--- src/rtl/card_dealer.sv ---
// Ten-thirty card source: deals one rank (1..13) per pip rising edge from a
// 52-card deck without replacement, auto-refilling when the deck runs out.
module card_dealer #(
  parameter logic [7:0] SEED = 8'hA5
) (
  input  logic       clk,
  input  logic       rst_n,
  input  logic       pip,
  input  logic       reshuffle,
  output logic [3:0] number,
  output logic [5:0] deck_left,
  output logic       deck_empty
);

  localparam int unsigned NRANK  = 13;
  localparam int unsigned CNT_W  = 3;
  localparam int unsigned RANK_W = 4;
  localparam int unsigned LEFT_W = 6;

  localparam logic [CNT_W-1:0]  FULL_CNT  = CNT_W'(4);
  localparam logic [LEFT_W-1:0] DECK_SIZE = LEFT_W'(52);
  localparam logic [RANK_W-1:0] MAX_RANK  = RANK_W'(13);

  typedef enum logic [1:0] {
    IDLE,
    REFILL,
    SEARCH,
    DEAL
  } state_e;

  state_e              state_q;
  logic [CNT_W-1:0]    cnt_q [NRANK];
  logic [7:0]          lfsr_q;
  logic                pip_q;
  logic [RANK_W-1:0]   rank_q;
  logic [RANK_W-1:0]   number_q;
  logic [LEFT_W-1:0]   left_q;
  logic                empty_q;

  logic                lfsr_fb;
  logic                req;
  logic [RANK_W-1:0]   lfsr_low;
  logic [RANK_W-1:0]   cand;
  logic [RANK_W-1:0]   rank_idx;
  logic [RANK_W-1:0]   rank_next;

  // x^8+x^6+x^5+x^4+1 feedback into bit 0
  assign lfsr_fb   = lfsr_q[7] ^ lfsr_q[5] ^ lfsr_q[4] ^ lfsr_q[3];
  assign req       = pip & ~pip_q;
  assign lfsr_low  = lfsr_q[3:0];
  assign cand      = (lfsr_low >= MAX_RANK) ? RANK_W'(lfsr_low - MAX_RANK + RANK_W'(1))
                                            : RANK_W'(lfsr_low + RANK_W'(1));
  assign rank_idx  = RANK_W'(rank_q - RANK_W'(1));
  assign rank_next = (rank_q == MAX_RANK) ? RANK_W'(1) : RANK_W'(rank_q + RANK_W'(1));

  always_ff @(posedge clk or negedge rst_n) begin
    if (!rst_n) begin
      state_q  <= IDLE;
      lfsr_q   <= SEED;
      pip_q    <= 1'b0;
      rank_q   <= RANK_W'(1);
      number_q <= '0;
      left_q   <= DECK_SIZE;
      empty_q  <= 1'b0;
      for (int i = 0; i < NRANK; i++) cnt_q[i] <= FULL_CNT;
    end else begin
      lfsr_q <= {lfsr_q[6:0], lfsr_fb};
      pip_q  <= pip;
      case (state_q)
        IDLE: begin
          if (req) begin
            rank_q  <= cand;
            state_q <= (left_q == '0 || reshuffle) ? REFILL : SEARCH;
          end else if (reshuffle) begin
            for (int i = 0; i < NRANK; i++) cnt_q[i] <= FULL_CNT;
            left_q  <= DECK_SIZE;
            empty_q <= 1'b0;
          end
        end
        REFILL: begin
          for (int i = 0; i < NRANK; i++) cnt_q[i] <= FULL_CNT;
          left_q  <= DECK_SIZE;
          empty_q <= 1'b0;
          state_q <= SEARCH;
        end
        SEARCH: begin
          // Walk upward (wrapping) until a rank with cards left is found
          if (cnt_q[rank_idx] != '0) begin
            number_q          <= rank_q;
            cnt_q[rank_idx]   <= CNT_W'(cnt_q[rank_idx] - CNT_W'(1));
            left_q            <= LEFT_W'(left_q - LEFT_W'(1));
            empty_q           <= (left_q == LEFT_W'(1));
            state_q           <= DEAL;
          end else begin
            rank_q <= rank_next;
          end
        end
        DEAL: begin
          number_q <= '0;
          state_q  <= IDLE;
        end
        default: state_q <= IDLE;
      endcase
    end
  end

  assign number     = number_q;
  assign deck_left  = left_q;
  assign deck_empty = empty_q;

endmodule

--- config.mk ---
export PLATFORM = ihp-sg13g2
export DESIGN_NAME = card_dealer
export DESIGN_NICKNAME = d
export VERILOG_FILES = /design/src/rtl/card_dealer.sv
export SDC_FILE = /design/constraint.sdc
export NUM_CORES = 1
export LEC_CHECK = 0
export BUFFER_PORTS_ARGS = -buffer_cell sg13g2_buf_1
export CORE_ASPECT_RATIO = 0.5
export CORE_MARGIN = 22
export CORE_UTILIZATION = 50
export CTS_BUF_LIST = sg13g2_buf_16
export DETAILED_ROUTE_END_ITERATION = 10
export MAX_ROUTING_LAYER = Metal4
export PLACE_DENSITY = 0.64
export SYNTH_ARGS = -nofsm -noshare
export SYNTH_HDL_FRONTEND = slang
export SYNTH_SLANG_ARGS = --single-unit
--- constraint.sdc ---
create_clock -name clk -period 2 [get_ports clk]
set_input_delay 0 -clock clk [delete_from_list [all_inputs] [get_ports clk]]
set_output_delay 0 -clock clk [all_outputs]
set_load 0.05 [all_outputs]
After elaboration in Yosys (flattened, before gate mapping)

Index checks and enable logic that the tools add are counted.

Bits in registers: 65
Bits in latches: 0
Bits in writable memories: 0
Memory bits (read-only): 0
Input bits: 4
Logic and storage cells: 87
Memories kept: 0

Add/subtract/negate cells: 7
$mul: 0
Div/mod/pow operators: 0
Order comparisons: 3
Eq/ne operators: 10
Shift operators: 0
Muxes and demuxes: 29
Bitwise logic cells: 6
Reductions and logical operators: 12

Operator list:

| kind                | number |
|---|---|
| $mux 39             | 3 |
| $pmux 39 s3         | 1 |
| $bwmux 39           | 1 |
| $mux 4              | 5 |
| $mux 6              | 3 |
| $pmux 6 s3          | 1 |
| $pmux 4 s2          | 2 |
| $add 4x1->4 const B | 3 |
| $bmux 3 s4          | 1 |
| $demux 3 s4         | 1 |
| $ne 2x2->1 const B  | 5 |
| $mux 3              | 3 |
| $pmux 2 s4          | 1 |
| $eq 6x1->1 const B  | 1 |
| $logic_not 6->1     | 1 |
| $mux 2              | 3 |
| $reduce_bool 3->1   | 2 |
| $sub 6x1->6 const B | 1 |
| $ge 5x5->1 const B  | 1 |
| $lt 5x1->1 const B  | 1 |
| $not 4->5           | 1 |
| $eq 2x2->1 const B  | 2 |
| $eq 4x4->1 const B  | 1 |
| $ge 4x4->1 const B  | 1 |
| 16 further kinds    | 22 |

Longest topological paths before layout

Gate-level depths: netlist (run 1).

Word-level depth: 9
Gate-level depth with buffers: 11

Worst setup path after synthesis (run 1)

Ideal clock, no wire load.

Path type: register to register
From: register rank_q[1]
To: register cnt_q[32] in the netlist's numbering
Library setup time: 0.122 ns
Data arrival time: 1.355 ns
Data required time: 1.878 ns
Path slack: 0.523 ns
Stages on the path, launching flop included: 12
Buffers on the path: 4
Period minus slack after synthesis: 1.477 ns
Path through: dfrbpq_1 -> buf_16 -> buf_16 -> mux2_1 -> a221oi_1 -> a21o_1 -> a22oi_1 -> buf_4 -> nor2_2 -> xor2_1 -> buf_8 -> o21ai_1

Longest elaborated chain between the ends: 9

RTL lines:

| element                                                                  | line   | text |
|---|---|---|
| start, declared                                                          | 35     | `logic [RANK_W-1:0] rank_q;` |
| start signal, assigned                                                   | 72     | `rank_q <= cand;` |
| start signal, assigned                                                   | 95     | `rank_q <= rank_next;` |
| $sub 4x1->4 (*)                                                          | 53     | `assign rank_idx = RANK_W'(rank_q - RANK_W'(1));` |
| $not 4->5 (implied by the code) (*)                                      | 88, 90 |  |
| $bmux 3 s4, or another cell as far along                                 | 88, 90 |  |
| $mux 3 (implied by the code) / $logic_and 1x1->1 (equally long branches) | 88, 90 |  |
| $mux 3 (on tied branches)                                                | 88, 90 |  |
| $sub 3x1->3 / $demux 3 s4 (equally long branches)                        | 90     | `cnt_q[rank_idx] <= CNT_W'(cnt_q[rank_idx] - CNT_W'(1));` |
| $bwmux 39                                                                | 90     |  |
| $mux 39                                                                  | 88     | `if (cnt_q[rank_idx] != '0) begin` |
| $pmux 39 s3                                                              | 69     | `case (state_q)` |
| end signal, assigned by index                                            | 90     |  |
| end, declared                                                            | 32     | `logic [CNT_W-1:0] cnt_q [NRANK];` |

Every way passes the cells marked *; elsewhere a longest branch is shown, timed or not. The select of a mux whose other input is x is not followed.
A chain may end at the register's enable or synchronous reset.

Worst setup path after layout (run 1)

From: register rank_q[2]
To: register number_q[3] (netlist: number[3])

Longest elaborated chain between the ends: 8

RTL lines:

| element                                    | line | text |
|---|---|---|
| $sub 4x1->4                                | 53   |  |
| $not 4->5 (implied by the code)            | 88   |  |
| $bmux 3 s4                                 | 88   |  |
| $mux 3 (implied by the code) (2 in series) | 88   |  |
| $reduce_bool 3->1                          | 88   |  |
| $ne 2x2->1 (no line)                       | n/a  |  |
| $reduce_and 2->1 (no line)                 | n/a  |  |
| end signal, assigned                       | 89   | `number_q <= rank_q;` |
| end, declared                              | 36   | `logic [RANK_W-1:0] number_q;` |

No other way between the ends. The select of a mux whose other input is x is not followed.

==> impl.org, run 1 <==
** Global route
- The via count of the first global-routing pass is 3501.
- Entering global routing, the biggest net connects 17 pins.
- Summed over all layers, the global routing overflow is 0.
- All-layer global routing usage :: between 10 and 15%
- The initial antenna violation count was 0.
- The first global-routing pass estimated approximately 23000 um of wire.

** Route
- DR WL Metal3 :: 7070 um
- Initial DRC Count :: 192
- Dividing the detail-routed wire length by the instance count gives about 29 um.
- The first TritonRoute pass finished after 5 iterations.
- Count of vias placed by the detailed router :: approximately 3.5k
- Dividing the detail-routed via count by the number of cells gives between 6 and 7.
- Remaining design rule violation count :: 0
- In the detailed route, the total length drawn on Metal4 is between 500 and 600 um.
- Wirelength, routed :: between 10000 and 15000 um
- In this run the remaining antenna-violating nets after routing total 0.
- Metal2 WL :: a little under 7000 um

** Timing
- Period Utilization, post-route :: 94.4%
- Fmax :: around 0.53 GHz
- Setup repair after global routing left no endpoint under its margin.
- The final hold violation count came to 0.
- Post-route clock skew :: approximately 0.014 ns
- Setup violations remaining at the end of the flow were counted as 0.
- In the final timing run, aggregate negative setup slack is 0 ns.
- For the pin with the worst max-slew slack, the measured transition is about 0.32 ns.
- The routed design could run at a clock period as short as 1.89 ns.
- The number of max-fanout violations in the final report came to 1.
- WHS :: between 0.04 and 0.05 ns
- The number of slew-limit violations in the final report is 0.
- Headroom to the max-slew limit came out at between 80 and 90%.

** CTS
- TritonCTS built the clock tree.
- Number of H-tree levels :: 4
- # clock sinks :: 65
- Counting along the longest clock path gives a buffer depth of 2.
- Clock-pin transition on the worst setup and hold timing paths :: about 0.02 ns
- CTS buffer count :: 17
- CTS root buffer :: sg13g2_buf_16
- For the worst-skew pair, the clock arrives at the later sink with an insertion delay of 0.22 ns.

** Final layout
- The finished cells cover around 7800 um^2.
- Layout overhead on the synthesized area :: 13.0%
- The library cells used most frequently in the layout, excluding fill and tap cells, are sg13g2_o21ai_1, sg13g2_dfrbpq_1, sg13g2_buf_1, sg13g2_and2_1, sg13g2_a22oi_1.
- Layout cell share with drive strength beyond 1 :: between 6 and 7%
- 0 antenna diodes ended up in the layout.
- The filler cells instantiated in the layout total 678.
- Net total in the final layout :: 493
- Leaving out fill and tap cells, the most frequent cell in the layout is sg13g2_o21ai_1.

** Yosys
- For this run, the number of Yosys warnings is 1.
- Main area contributors after synthesis :: sg13g2_dfrbpq_1, sg13g2_o21ai_1, sg13g2_a22oi_1
- Of the post-synthesis cell area, the dominant cell type holds roughly 46%.
- Cell count after synthesis :: 438
- sg13g2_dfrbpq_1 takes more of the synthesized area than any other cell.
- Post-synthesis cell type count :: 33
- Synthesized flop and latch total :: 65
- Net Count, Synth :: 442
- The share of the Yosys chip area taken by registers is 45.9%.
- The cell area that synthesis handed to floorplanning was 6950 um^2.
- Mean instance size in the synthesized netlist :: about 16 um^2

** Setup path
- Startpoint-to-endpoint class of the critical path :: register to register
- Arrival time at the worst endpoint :: ~2.0 ns
- Startpoint class of the critical path :: register
- Required time of the worst setup path :: between 2 and 2.5 ns
- The worst setup path is captured at a register.
- The number of cells on the worst reg-to-reg path is 9.
- Highest net fanout along the worst path :: 8

** Outcome
- Violated checks :: max-fanout violations
- Outcome :: finished with violations

** Floorplan
- Placeable core area :: roughly 13000 um^2
- The die covers approximately 27000 um^2.
- The die is ~130 um tall.
- IO Pins :: 15
- For this configuration, the core starts out at a cell density of 52.5%.
- Die width :: around 210 um
- For this floorplan the total number of well-tap instances is 0.
- Standard-cell row count :: 21

** Placed design
- After detailed placement, the total cell area comes to ~7000 um^2.
- Routability-driven placement finished with a final weighted congestion of 0.660.
- The wire-length estimate of the detail-placed layout is between 10000 and 15000 um.
- Port bufs :: 14

** Power
- Leakage dissipation :: 0.391 uW
- Power density of the placed cells :: 899 nW/um^2
- Maximum VDD drop :: about 16 mV

** Hold path
- Min-Delay Path Class :: primary input to async pin

** Run
- Reported max-cap violation count :: 0
## critical path, cell delays in order (launching register included)
cell and delay [ns]:
sg13g2_dfrbpq_1 0.30, sg13g2_buf_2 0.20, sg13g2_nor2b_2 0.20, sg13g2_a22oi_1 0.10
sg13g2_nand3b_1 0.19, sg13g2_nand3_1 0.18, sg13g2_or3_1 0.21, sg13g2_buf_1 0.14
sg13g2_nand3_1 0.11, sg13g2_o21ai_1 0.11
## synthesized netlist by cell type
library cell / number
sg13g2_and4_1: 1
sg13g2_buf_8: 4
sg13g2_nor3_2: 1
sg13g2_nor2b_1: 12
sg13g2_a21oi_2: 3
sg13g2_or3_1: 4
sg13g2_mux2_1: 14
sg13g2_nor3_1: 7
sg13g2_nor2_2: 1
sg13g2_nor4_1: 4
sg13g2_nand2_1: 29
sg13g2_a21oi_1: 25
sg13g2_xnor2_1: 4
sg13g2_buf_2: 6
sg13g2_nand4_1: 2
sg13g2_dfrbpq_1: 65
sg13g2_buf_4: 9
sg13g2_buf_16: 2
sg13g2_o21ai_1: 73
sg13g2_nor2_1: 18
sg13g2_nand3_1: 20
sg13g2_inv_2: 2
sg13g2_buf_1: 16
sg13g2_a221oi_1: 3
sg13g2_nand3b_1: 5
sg13g2_a21o_1: 13
sg13g2_and2_1: 35
sg13g2_or2_1: 2
sg13g2_nand2b_1: 8
sg13g2_a22oi_1: 33
sg13g2_nor2b_2: 3
sg13g2_inv_1: 13
sg13g2_xor2_1: 1
## worst paths after layout
| check | startpoint | slack (ns) | end |
|---|---|---|---|
| worst max-delay path | rank_q[2] | 0.11 | number[3] |
| worst min-delay path | rst_n | 0.04 | cnt_q[9] |
| worst max register to register | rank_q[2] | 0.11 | number[3] |
| worst min register to register | lfsr_q[6] | 0.23 | lfsr_q[7] |
| max in group asynchronous | rst_n | 1.41 | cnt_q[2] |
| min in group clk | reshuffle | 0.13 | state_q[0] |
## logic make-up after synthesis
family,share of synthesized area (%)
AOI/OAI and AO/OA,21.6
xor gates and xnor gates,1.05
buffers and inverters,8.23
DFF,45.9
muxes,3.66
and+or+nand+nor,19.6
## per-stage QoR
stage	worst slack [ns]	power [uW]	util (%)	instances
after global placement	0.191	5160	52.6	466
after CTS	0.139	6980	59.2	499
after detailed placement	0.171	5210	52.6	466
after floorplan	0.523	4700	-	438
final	0.112	7050	59.3	502
after global routing	0.00154	7390	59.3	502
## power breakdown
| part | switching (uW) | internal, uW |
|---|---|---|
| logic | 1810 | 917 |
| clock network | 490 | 1250 |
| registers | 247 | 2350 |
## layout make-up
cell class,instances,area [um^2],share of cell area (%)
Clock buffer,17,771,9.83
Clock inverter,15,81.6,1.04
Inverter,15,85.3,1.09
Multi-Input combinational cell,321,3190,40.7
Sequential cell,65,3180,40.6
Timing Repair Buffer,69,533,6.80
## state kept, by name, indices dropped and copies added, names as in the netlist
signal / flops
rank_q: 4
pip_q: 1
number: 4
state_q: 2
deck_left: 6
deck_empty: 1
lfsr_q: 8
cnt_q: 39
## layer usage
metal,vias up,track usage (%),part of all wire [%]
Metal5,-,-,0
Metal1,1715,-,-
Metal2,1631,17.0,47
Metal3,121,12.9,49
Metal4,0,0.120,4.0
## timing repair
action | 4_1_cts | 5_1_grt
hold buffers | 1 | 0
endpoints found under the setup margin | 0 | 11
setup buffers | 0 | 3
gates resized for setup | 0 | 1
endpoints found under the hold margin | 1 | 0
Power figures use the tool's default switching activity.
==> inputs of run 2 (changes only) <==
- CORE_UTILIZATION: 50 -> 55
- PLACE_DENSITY: 0.64 -> 0.7
==> run 2 against run 1 <==
  * Largest cell class unchanged
  * Critical endpoint is now number[2]
  * Die area fell by 6.6%
  * Count of clock-buffer cells in the layout did not move
  * Sequential share of layout area did not move
  * The flow still finishes with violations (max-fanout violations)
==> impl.org, run 2 (synthesis results as in run 1) <==
** Outcome
- Violated checks :: max-fanout violations
- Outcome :: finished with violations

** Power
- Part of the power in combinational logic :: 38.5% (about the same)
- Internal power component :: 4520 uW (+0.30%)
- Design Power :: 7040 uW (-0.26%)
- The static power due to leakage was 0.317 uW (-19%).
- The net switching fraction of the power came to 35.7% (-0.36 points).
- Power density of the placed cells :: 897 nW/um^2 (-0.26%)
- The part of the total power dissipated in the clock network is 24.7% (about the same).
- Net switching component of the power :: 2510 uW (-1.3%)
- The sequential power share was 36.7% (about the same).
- The peak supply drop was 18.1 mV (+16%).

** Route
- The total length of routed Metal4 wires is 788 um (+38%).
- The residual DRC count was 0 (unchanged).
- The final wirelength came to 13900 um (-3.5%).
- The routed length per placed instance is 27.7 um (-3.1%).
- Number of routed nets with antenna violations :: 0 (unchanged)
- Average via count per standard cell :: 6.98 (+1.1%)
- The overall via count from detail_route is 3490 (+0.66%).
- Metal2 WL :: 6210 um (-7.7%)
- DR WL Metal3 :: 6870 um (-2.8%)
- Initial DRC Count :: 173 (-9.9%)
- TritonRoute pass-1 iters :: 4 (-1)

** CTS
- The insertion delay to the later sink of the worst-skew pair came to 0.22 ns (about the same).
- The CTS H-tree depth came to 4 (unchanged).
- # clock sinks :: 65 (unchanged)
- TritonCTS built the clock tree.
- CTS buffer count :: 17 (unchanged)
- Clock tree synthesis selected as its root buffer the cell sg13g2_buf_16.
- Maximum buffer depth of the clock tree :: 2 (unchanged)
- The clock-pin slew reported for the worst setup and hold paths after clock tree synthesis came to 0.02 ns (about the same).
- The count of cells resized by post-cts repair was 0 (unchanged).

** Timing
- Final hold violations :: 0 (unchanged)
- Worst slew pin tran :: 0.359 ns (+0.0371 ns)
- Setup repair after global routing left no endpoint under its margin.
- Period Utilization, post-route :: 91.5% (-2.8 points)
- Setup violation total in the final timing report :: 0 (unchanged)
- The largest clock skew in the final design is 0.0127 ns (-0.00141 ns).
- Number of slew-limit violations in the final report :: 0 (unchanged)
- Pins over their fanout limit :: 1 (unchanged)
- Worst relative slew slack :: 85.7% (-1.5 points)
- The minimum period implied by the final worst setup slack is 1.83 ns (-0.0569 ns).
- The post-route setup TNS came to 0 ns (unchanged).
- The least setup slack across all paths after layout is 0.169 ns (+0.0569 ns).
- The maximum clock frequency came to 0.546 GHz (+3.1%).

** Floorplan
- Initial cell density of the core :: 58.0% (+5.5 points)
- Die width :: 203 um (-3.7%)
- IO Pins :: 15 (unchanged)
- Standard-cell row count :: 20 (-4.8%)
- The inserted tap cell count is 0 (unchanged).
- The die boundary height was 123 um (-3.0%).
- Placeable core area :: 12000 um^2 (-9.4%)
- The total die area came to 25100 um^2 (-6.6%).

** Setup path
- STA classifies the critical path endpoint as a register.
- The worst path arrival time is 1.91 ns (-0.06 ns).
- The worst setup path is of the register to register kind.
- Largest stage delay on the critical path :: 0.28 ns (-0.02 ns)
- The cell depth of the worst flop-to-flop path is 10 (+1).
- The worst-path maximum fanout was 8 (unchanged).
- Ordered cell list for the critical path :: buf_8 > buf_1 > nand3b_1 > and4_1 > a22oi_1 > nand3_1 > nor3_2 > buf_1 > a22oi_1 > o21ai_1
- Reg-to-reg critical path startpoint :: rank_q[1]
- For this design, the slowest cell found on the critical path is sg13g2_nand3_1.
- The critical path ends at number[2].
- The reg2reg setup slack came to 0.17 ns (+0.06 ns).
- In this run the critical register-to-register path is captured at number[2].
- Required time of the worst setup path :: 2.08 ns (about the same)
- The critical path starts at rank_q[1].
- STA classifies the critical path startpoint as a register.

** Global route
- Number of global-route vias before repair :: 3547 (+1.3%)
- Largest net degree at the start of global routing :: 17 (unchanged)
- Grt ovf :: 0 (unchanged)
- The initial antenna violation count came to 0 (unchanged).
- Global-route wire length before repair :: 22200 um (-2.6%)
- The overall fraction of global-route tracks in use was 10.4% (+0.092 points).

** Final layout
- The net count of the finished layout is 491 (-0.41%).
- The relative area change from synthesis to final layout is 13.0% (unchanged).
- Post-Route Utilization :: 65.5% (+6.2 points)
- Flip-flop count of the largest register after layout :: 39 (unchanged)
- More flip-flops sit in one register than any other, and that register is cnt_q.
- Number of antenna repair diodes :: 0 (unchanged)
- The library cells used most frequently in the layout, excluding fill and tap cells, are sg13g2_o21ai_1, sg13g2_dfrbpq_1, sg13g2_buf_1, sg13g2_and2_1, sg13g2_a22oi_1.
- Most common library cell in the layout ignoring fill and taps :: sg13g2_o21ai_1
- The ratio of cells with drive above 1 in the final layout came to 7.40% (+1.0 points).

** Placed design
- The quantity of I/O buffers inserted on ports is 14 (unchanged).
- The detailed placement HPWL is 10200 um (-7.6%).
- The final weighted congestion of routability-driven global placement came to 0.620 (-6.1%).
- Worst-case setup slack after placement :: 0.156 ns (-0.0143 ns)

** Run
- The number of violations of the max-capacitance limit was 0 (unchanged).

** Hold path
- Min-Delay Path Class :: primary input to async pin
run 2: cell count changes in the layout (fill, tap and decap cells not counted):
cell	delta
sg13g2_buf_1	-7
sg13g2_buf_2	+4
sg13g2_buf_4	+1
run 2: area by class of cell:
| class | count | area (um^2) |
|---|---|---|
| multi-input combinational | 321 | 3190 |
| clock buffer | 17 | 771 |
| clock inverter | 15 | 81.6 |
| timing repair buffer | 67 | 533 |
| sequential | 65 | 3180 |
| inverter | 15 | 85.3 |
| fill | 562 | 4130 |
run 2: power by group through the flow:
stage                     Sequential [uW]  Clock (uW)  Combinational (uW)
after floorplan                      2590           0                2110
after global placement               2580           0                2550
after detailed placement             2590           0                2600
after CTS                            2580        1760                2630
after global routing                 2620        1810                2940
final                                2580        1740                2710
run 2: worst max-delay path: cells and delay by family, from the launching register on:
kind,cells,cell delay (ns)
DFF,1,0.25
AOI/OAI and AO/OA,3,0.26
buffers and inverters,3,0.42
and+or+nand+nor,4,0.75
run 2: layer usage:
| layer | GRT usage (%) | vias to the layer above | share of wire, % |
|---|---|---|---|
| Metal4 | 0.371 | 0 | 5.7 |
| Metal2 | 16.8 | 1640 | 45 |
| Metal3 | 13.2 | 143 | 50 |
| Metal1 | - | 1707 | - |
| Metal5 | - | - | 0 |
run 2: worst min-delay path by stage:
stage | start | to | slack, ns
after floorplan | pip | pip_q | 0.03
after global placement | pip | pip_q | 0.1
after detailed placement | pip | pip_q | 0.10
after CTS | rst_n | cnt_q[7] | 0.03
after global routing | rst_n | cnt_q[7] | 0.05
final | rst_n | cnt_q[7] | 0.05
run 2: repair_timing:
action                                 4_1_cts  5_1_grt
hold buffers                                 1        0
endpoints found under the hold margin        1        0
setup buffers                                0        3
setup endpoints to repair                    0        5
run 2: per-stage QoR:
| stage | hold slack, ns | instance area, um^2 | instances |
|---|---|---|---|
| after detailed placement | 0.103 | 6950 | 464 |
| after global placement | 0.0981 | 6950 | 464 |
| after global routing | 0.0520 | 7850 | 500 |
| after CTS | 0.0329 | 7820 | 497 |
| after floorplan | 0.0322 | 6950 | 438 |
| final | 0.0488 | 7850 | 500 |
==> inputs of run 3 (changes only) <==
- ABC_AREA: default -> 1
- PLACE_DENSITY: 0.7 -> 0.71
==> run 3 against run 2 <==
  * Power down 10%
  * Synthesized cell count rose by 4.1%
  * Count of clock-buffer cells in the layout stayed put
  * Critical endpoint is now rank_q[3]
  * The run still ends with max-fanout violations unresolved
  * Clock power about the same
==> impl.org, run 3 <==
** Setup path
- R2R Path End :: rank_q[3]
- Largest stage delay on the critical path :: 0.21 ns (-0.07 ns)
- Counting stages on the worst path, the most repeated cell is sg13g2_nand2_1.
- Ordered cell list for the critical path :: buf_1 > nand2_2 > buf_2 > nor2b_1 > nor2_1 > nand2_1 > nand2_1 > nand2_1 > nor2_1 > nand3_1 > nand2_2 > buf_2 > buf_1 > nand3_1 > nand2_1 > nand2_1
- The reg2reg setup slack is 0.17 ns (about the same).
- Startpoint class of the critical path :: register
- Reg-to-reg critical path startpoint :: rank_q[0]
- The cell depth of the worst flop-to-flop path came to 16 (+6).
- Startpoint-to-endpoint class of the critical path :: register to register
- The buffering stage count on the worst path with inverters included was 4 (+1).
- The worst setup path is captured at a register.
- Highest net fanout along the worst path :: 7 (-1)
- The total stage count of the critical path is 16 (+6).
- Critical path's top delay family :: simple AND/OR/NAND/NOR gates
- Required time of the worst setup path :: 2.09 ns (about the same)
- The slowest stage of the critical path belongs to the cell sg13g2_dfrbpq_2.
- The worst path arrival time is 1.92 ns (about the same).

** Global route
- The initial antenna violation count came to 0 (unchanged).
- The via count of the first global-routing pass is 3162 (-11%).
- The overall fraction of global-route tracks in use is 9.52% (-0.88 points).
- Largest net degree at the start of global routing :: 17 (unchanged)
- Grt ovf :: 0 (unchanged)
- The wire length of the first global-routing pass was 18600 um (-16%).

** Route
- Initial DRC Count :: 155 (-10%)
- Remaining design rule violation count :: 0 (unchanged)
- Wirelength, routed :: 11400 um (-18%)
- Metal4 wirelength from detailed routing :: 198 um (-75%)
- The number of routed nets with antenna violations is 0 (unchanged).
- The detailed-routing wirelength on Metal2 is 5990 um (-3.6%).
- The routed length on Metal3 is 5210 um (-24%).
- Routed wire length per instance :: 21.4 um (-23%)
- Count of vias placed by the detailed router :: 3048 (-13%)
- The ratio of routed vias to standard cells was 5.73 (-18%).
- TritonRoute pass-1 iters :: 4 (unchanged)

** Timing
- Post-route clock skew :: 0.00446 ns (-0.00823 ns)
- Pins over their fanout limit :: 1 (unchanged)
- Worst relative slew slack :: 87.4% (+1.7 points)
- Setup repair after global routing missed its margin :: false
- The final worst hold slack is 0.0638 ns (+0.0151 ns).
- The share of the clock period used by the worst path is 91.7% (+0.15 points).
- Crit path time final :: 1.83 ns (+0.00298 ns)
- The number of setup violations in the final report is 0 (unchanged).
- Worst slew pin tran :: 0.317 ns (-0.0421 ns)
- Post-route setup TNS :: 0 ns (unchanged)
- Number of slew-limit violations in the final report :: 0 (unchanged)
- The final hold violation count came to 0 (unchanged).
- The maximum clock frequency is 0.545 GHz (-0.16%).

** Outcome
- Violated checks :: max-fanout violations
- Outcome :: finished with violations

** Yosys
- Most used standard cells in the synthesized netlist :: sg13g2_nand2_1, sg13g2_dfrbpq_1, sg13g2_nand3_1
- The post-synthesis cell type count was 23 (-30%).
- Cell count after synthesis :: 456 (+4.1%)
- The combined area of all synthesized cells was 6460 um^2 (-7.0%).
- In the post-synthesis netlist, the cell with the most instances is sg13g2_nand2_1.
- Main area contributors after synthesis :: sg13g2_dfrbpq_1, sg13g2_nand2_1, sg13g2_nand3_1
- Cell accounting for the most synthesized area :: sg13g2_dfrbpq_1
- Main flop type after synthesis :: sg13g2_dfrbpq_1
- The mean cell area of the mapped netlist was 14.2 um^2 (-11%).
- Net Count, Synth :: 460 (+4.1%)
- Register area share after synthesis :: 49.3% (+3.5 points)
- The synthesized flop and latch total is 65 (unchanged).
- Share of the synthesized area in the top cell type :: 49.3% (+3.5 points)
- The number of warning messages in the yosys log is 1 (unchanged).

** CTS
- CTS buffer count :: 17 (unchanged)
- The root buffer cell chosen for the clock tree is sg13g2_buf_16.
- The CTS H-tree depth is 4 (unchanged).
- TritonCTS built the clock tree.
- The total number of clock tree sinks came to 65 (unchanged).
- The maximum buffer depth of the clock tree came to 2 (unchanged).
- Clock insertion delay at the later pin of the skew report :: 0.21 ns (about the same)
- The clock-pin slew reported for the worst setup and hold paths after clock tree synthesis came to 0.02 ns (about the same).

** Placed design
- The detailed placement HPWL is 8640 um (-15%).
- The number of placed cells counting well taps is 495 (+6.7%).
- Total placed instance area :: 6680 um^2 (-3.9%)
- Port bufs :: 14 (unchanged)
- Routability congestion estimate :: 0.610 (-1.5%)

** Final layout
- Register containing the most flip-flops in the final layout :: cnt_q
- Total of fill cells in the finished design :: 598 (+6.4%)
- Compared with the post-synthesis result, the final layout area differs by 17.8%.
- Layout cell share with drive strength beyond 1 :: 10.7% (+3.3 points)
- Area of all placed cells without fillers :: 7600 um^2 (-3.1%)
- The net count of the finished layout is 523 (+6.5%).
- Filler-free cell count of the finished design :: 532 (+6.4%)
- Most common library cell in the layout ignoring fill and taps :: sg13g2_nand2_1
- Number of antenna repair diodes :: 0 (unchanged)
- Flip-flop count of the largest register after layout :: 39 (unchanged)
- Commonest cells after routing, fill and taps aside :: sg13g2_nand2_1, sg13g2_dfrbpq_1, sg13g2_buf_1, sg13g2_nand3_1, sg13g2_inv_1

** Power
- Design Power :: 6300 uW (-10%)
- Power density of the placed cells :: 829 nW/um^2 (-7.6%)
- The peak supply drop was 14.9 mV (-18%).
- The static power due to leakage came to 0.294 uW (-7.2%).

** Floorplan
- The total number of placement rows is 20 (unchanged).
- The total die area came to 23800 um^2 (-5.0%).
- Die height :: 121 um (-2.3%)
- The starting density of the core is 55.8% (-2.2 points).
- The floorplan core area is 11600 um^2 (-3.3%).
- IO Pins :: 15 (unchanged)
- The inserted tap cell count came to 0 (unchanged).
- The width of the die was 197 um (-2.8%).

** Run
- The number of violations of the max-capacitance limit was 0 (unchanged).

** Hold path
- In this run the worst hold path is classified as primary input to async pin.
[run 3: cell types whose count changed after synthesis, sizes merged, moves of 9 or more]
cell,before,now
a21o,13,0
a21oi,28,13
a22oi,33,1
and2,35,2
buf,37,16
inv,15,33
mux2,14,0
nand2,29,164
nand3,20,47
nor2,19,45
nor3,8,17
o21ai,73,23
[run 3: layer usage]
metal,track usage [%],up-vias,part of all wire (%)
Metal4,0,0,1.7
Metal1,-,1651,-
Metal2,16.4,1346,53
Metal3,11.4,51,46
Metal5,-,-,0
[run 3: where the power goes]
part	switching, uW	internal (uW)
Sequential	159	2260
Combinational	1450	701
Clock	484	1250
[run 3: kinds of logic after synthesis]
| kind of cell | synth area share, % |
|---|---|
| AO/OA/AOI/OAI | 5.23 |
| AND/OR/NAND/NOR | 37.9 |
| flip-flops | 49.3 |
| buffers and inverters | 6.24 |
| XOR/XNOR | 1.35 |
[run 3: metrics by stage]
step / utilization [%] / setup slack, ns
6_report: 65.7 / 0.166
5_1_grt: 65.7 / 0.00897
4_1_cts: 65.3 / 0.0993
3_5_place_dp: 57.7 / 0.137
3_3_place_gp: 57.7 / 0.190
2_1_floorplan: - / 0.492
[run 3: repair_timing]
| item | in CTS | in global routing |
|---|---|---|
| hold buffers | 1 | 0 |
| setup buffers | 0 | 4 |
| endpoints found under the setup margin | 0 | 49 |
| gates resized for setup | 0 | 6 |
| hold endpoints to repair | 1 | 0 |
[run 3: final cells by class]
type / count / area (um^2) / area share (%)
clock buffer: 17 / 771 / 10.1
clock inverter: 15 / 81.6 / 1.07
sequential: 65 / 3190 / 41.9
multi-input combinational: 342 / 2870 / 37.8
inverter: 33 / 185 / 2.43
timing repair buffer: 60 / 504 / 6.63
[run 3: worst max path at each step]
stage	startpoint	to	slack, ns
floorplan	rank_q[1]	cnt_q[32]	0.49
global placement	rank_q[1]	cnt_q[14]	0.19
detailed placement	rank_q[0]	deck_left[4]	0.14
CTS	rank_q[1]	cnt_q[12]	0.1
global route	rank_q[0]	rank_q[2]	0.009
finish	rank_q[0]	rank_q[3]	0.17
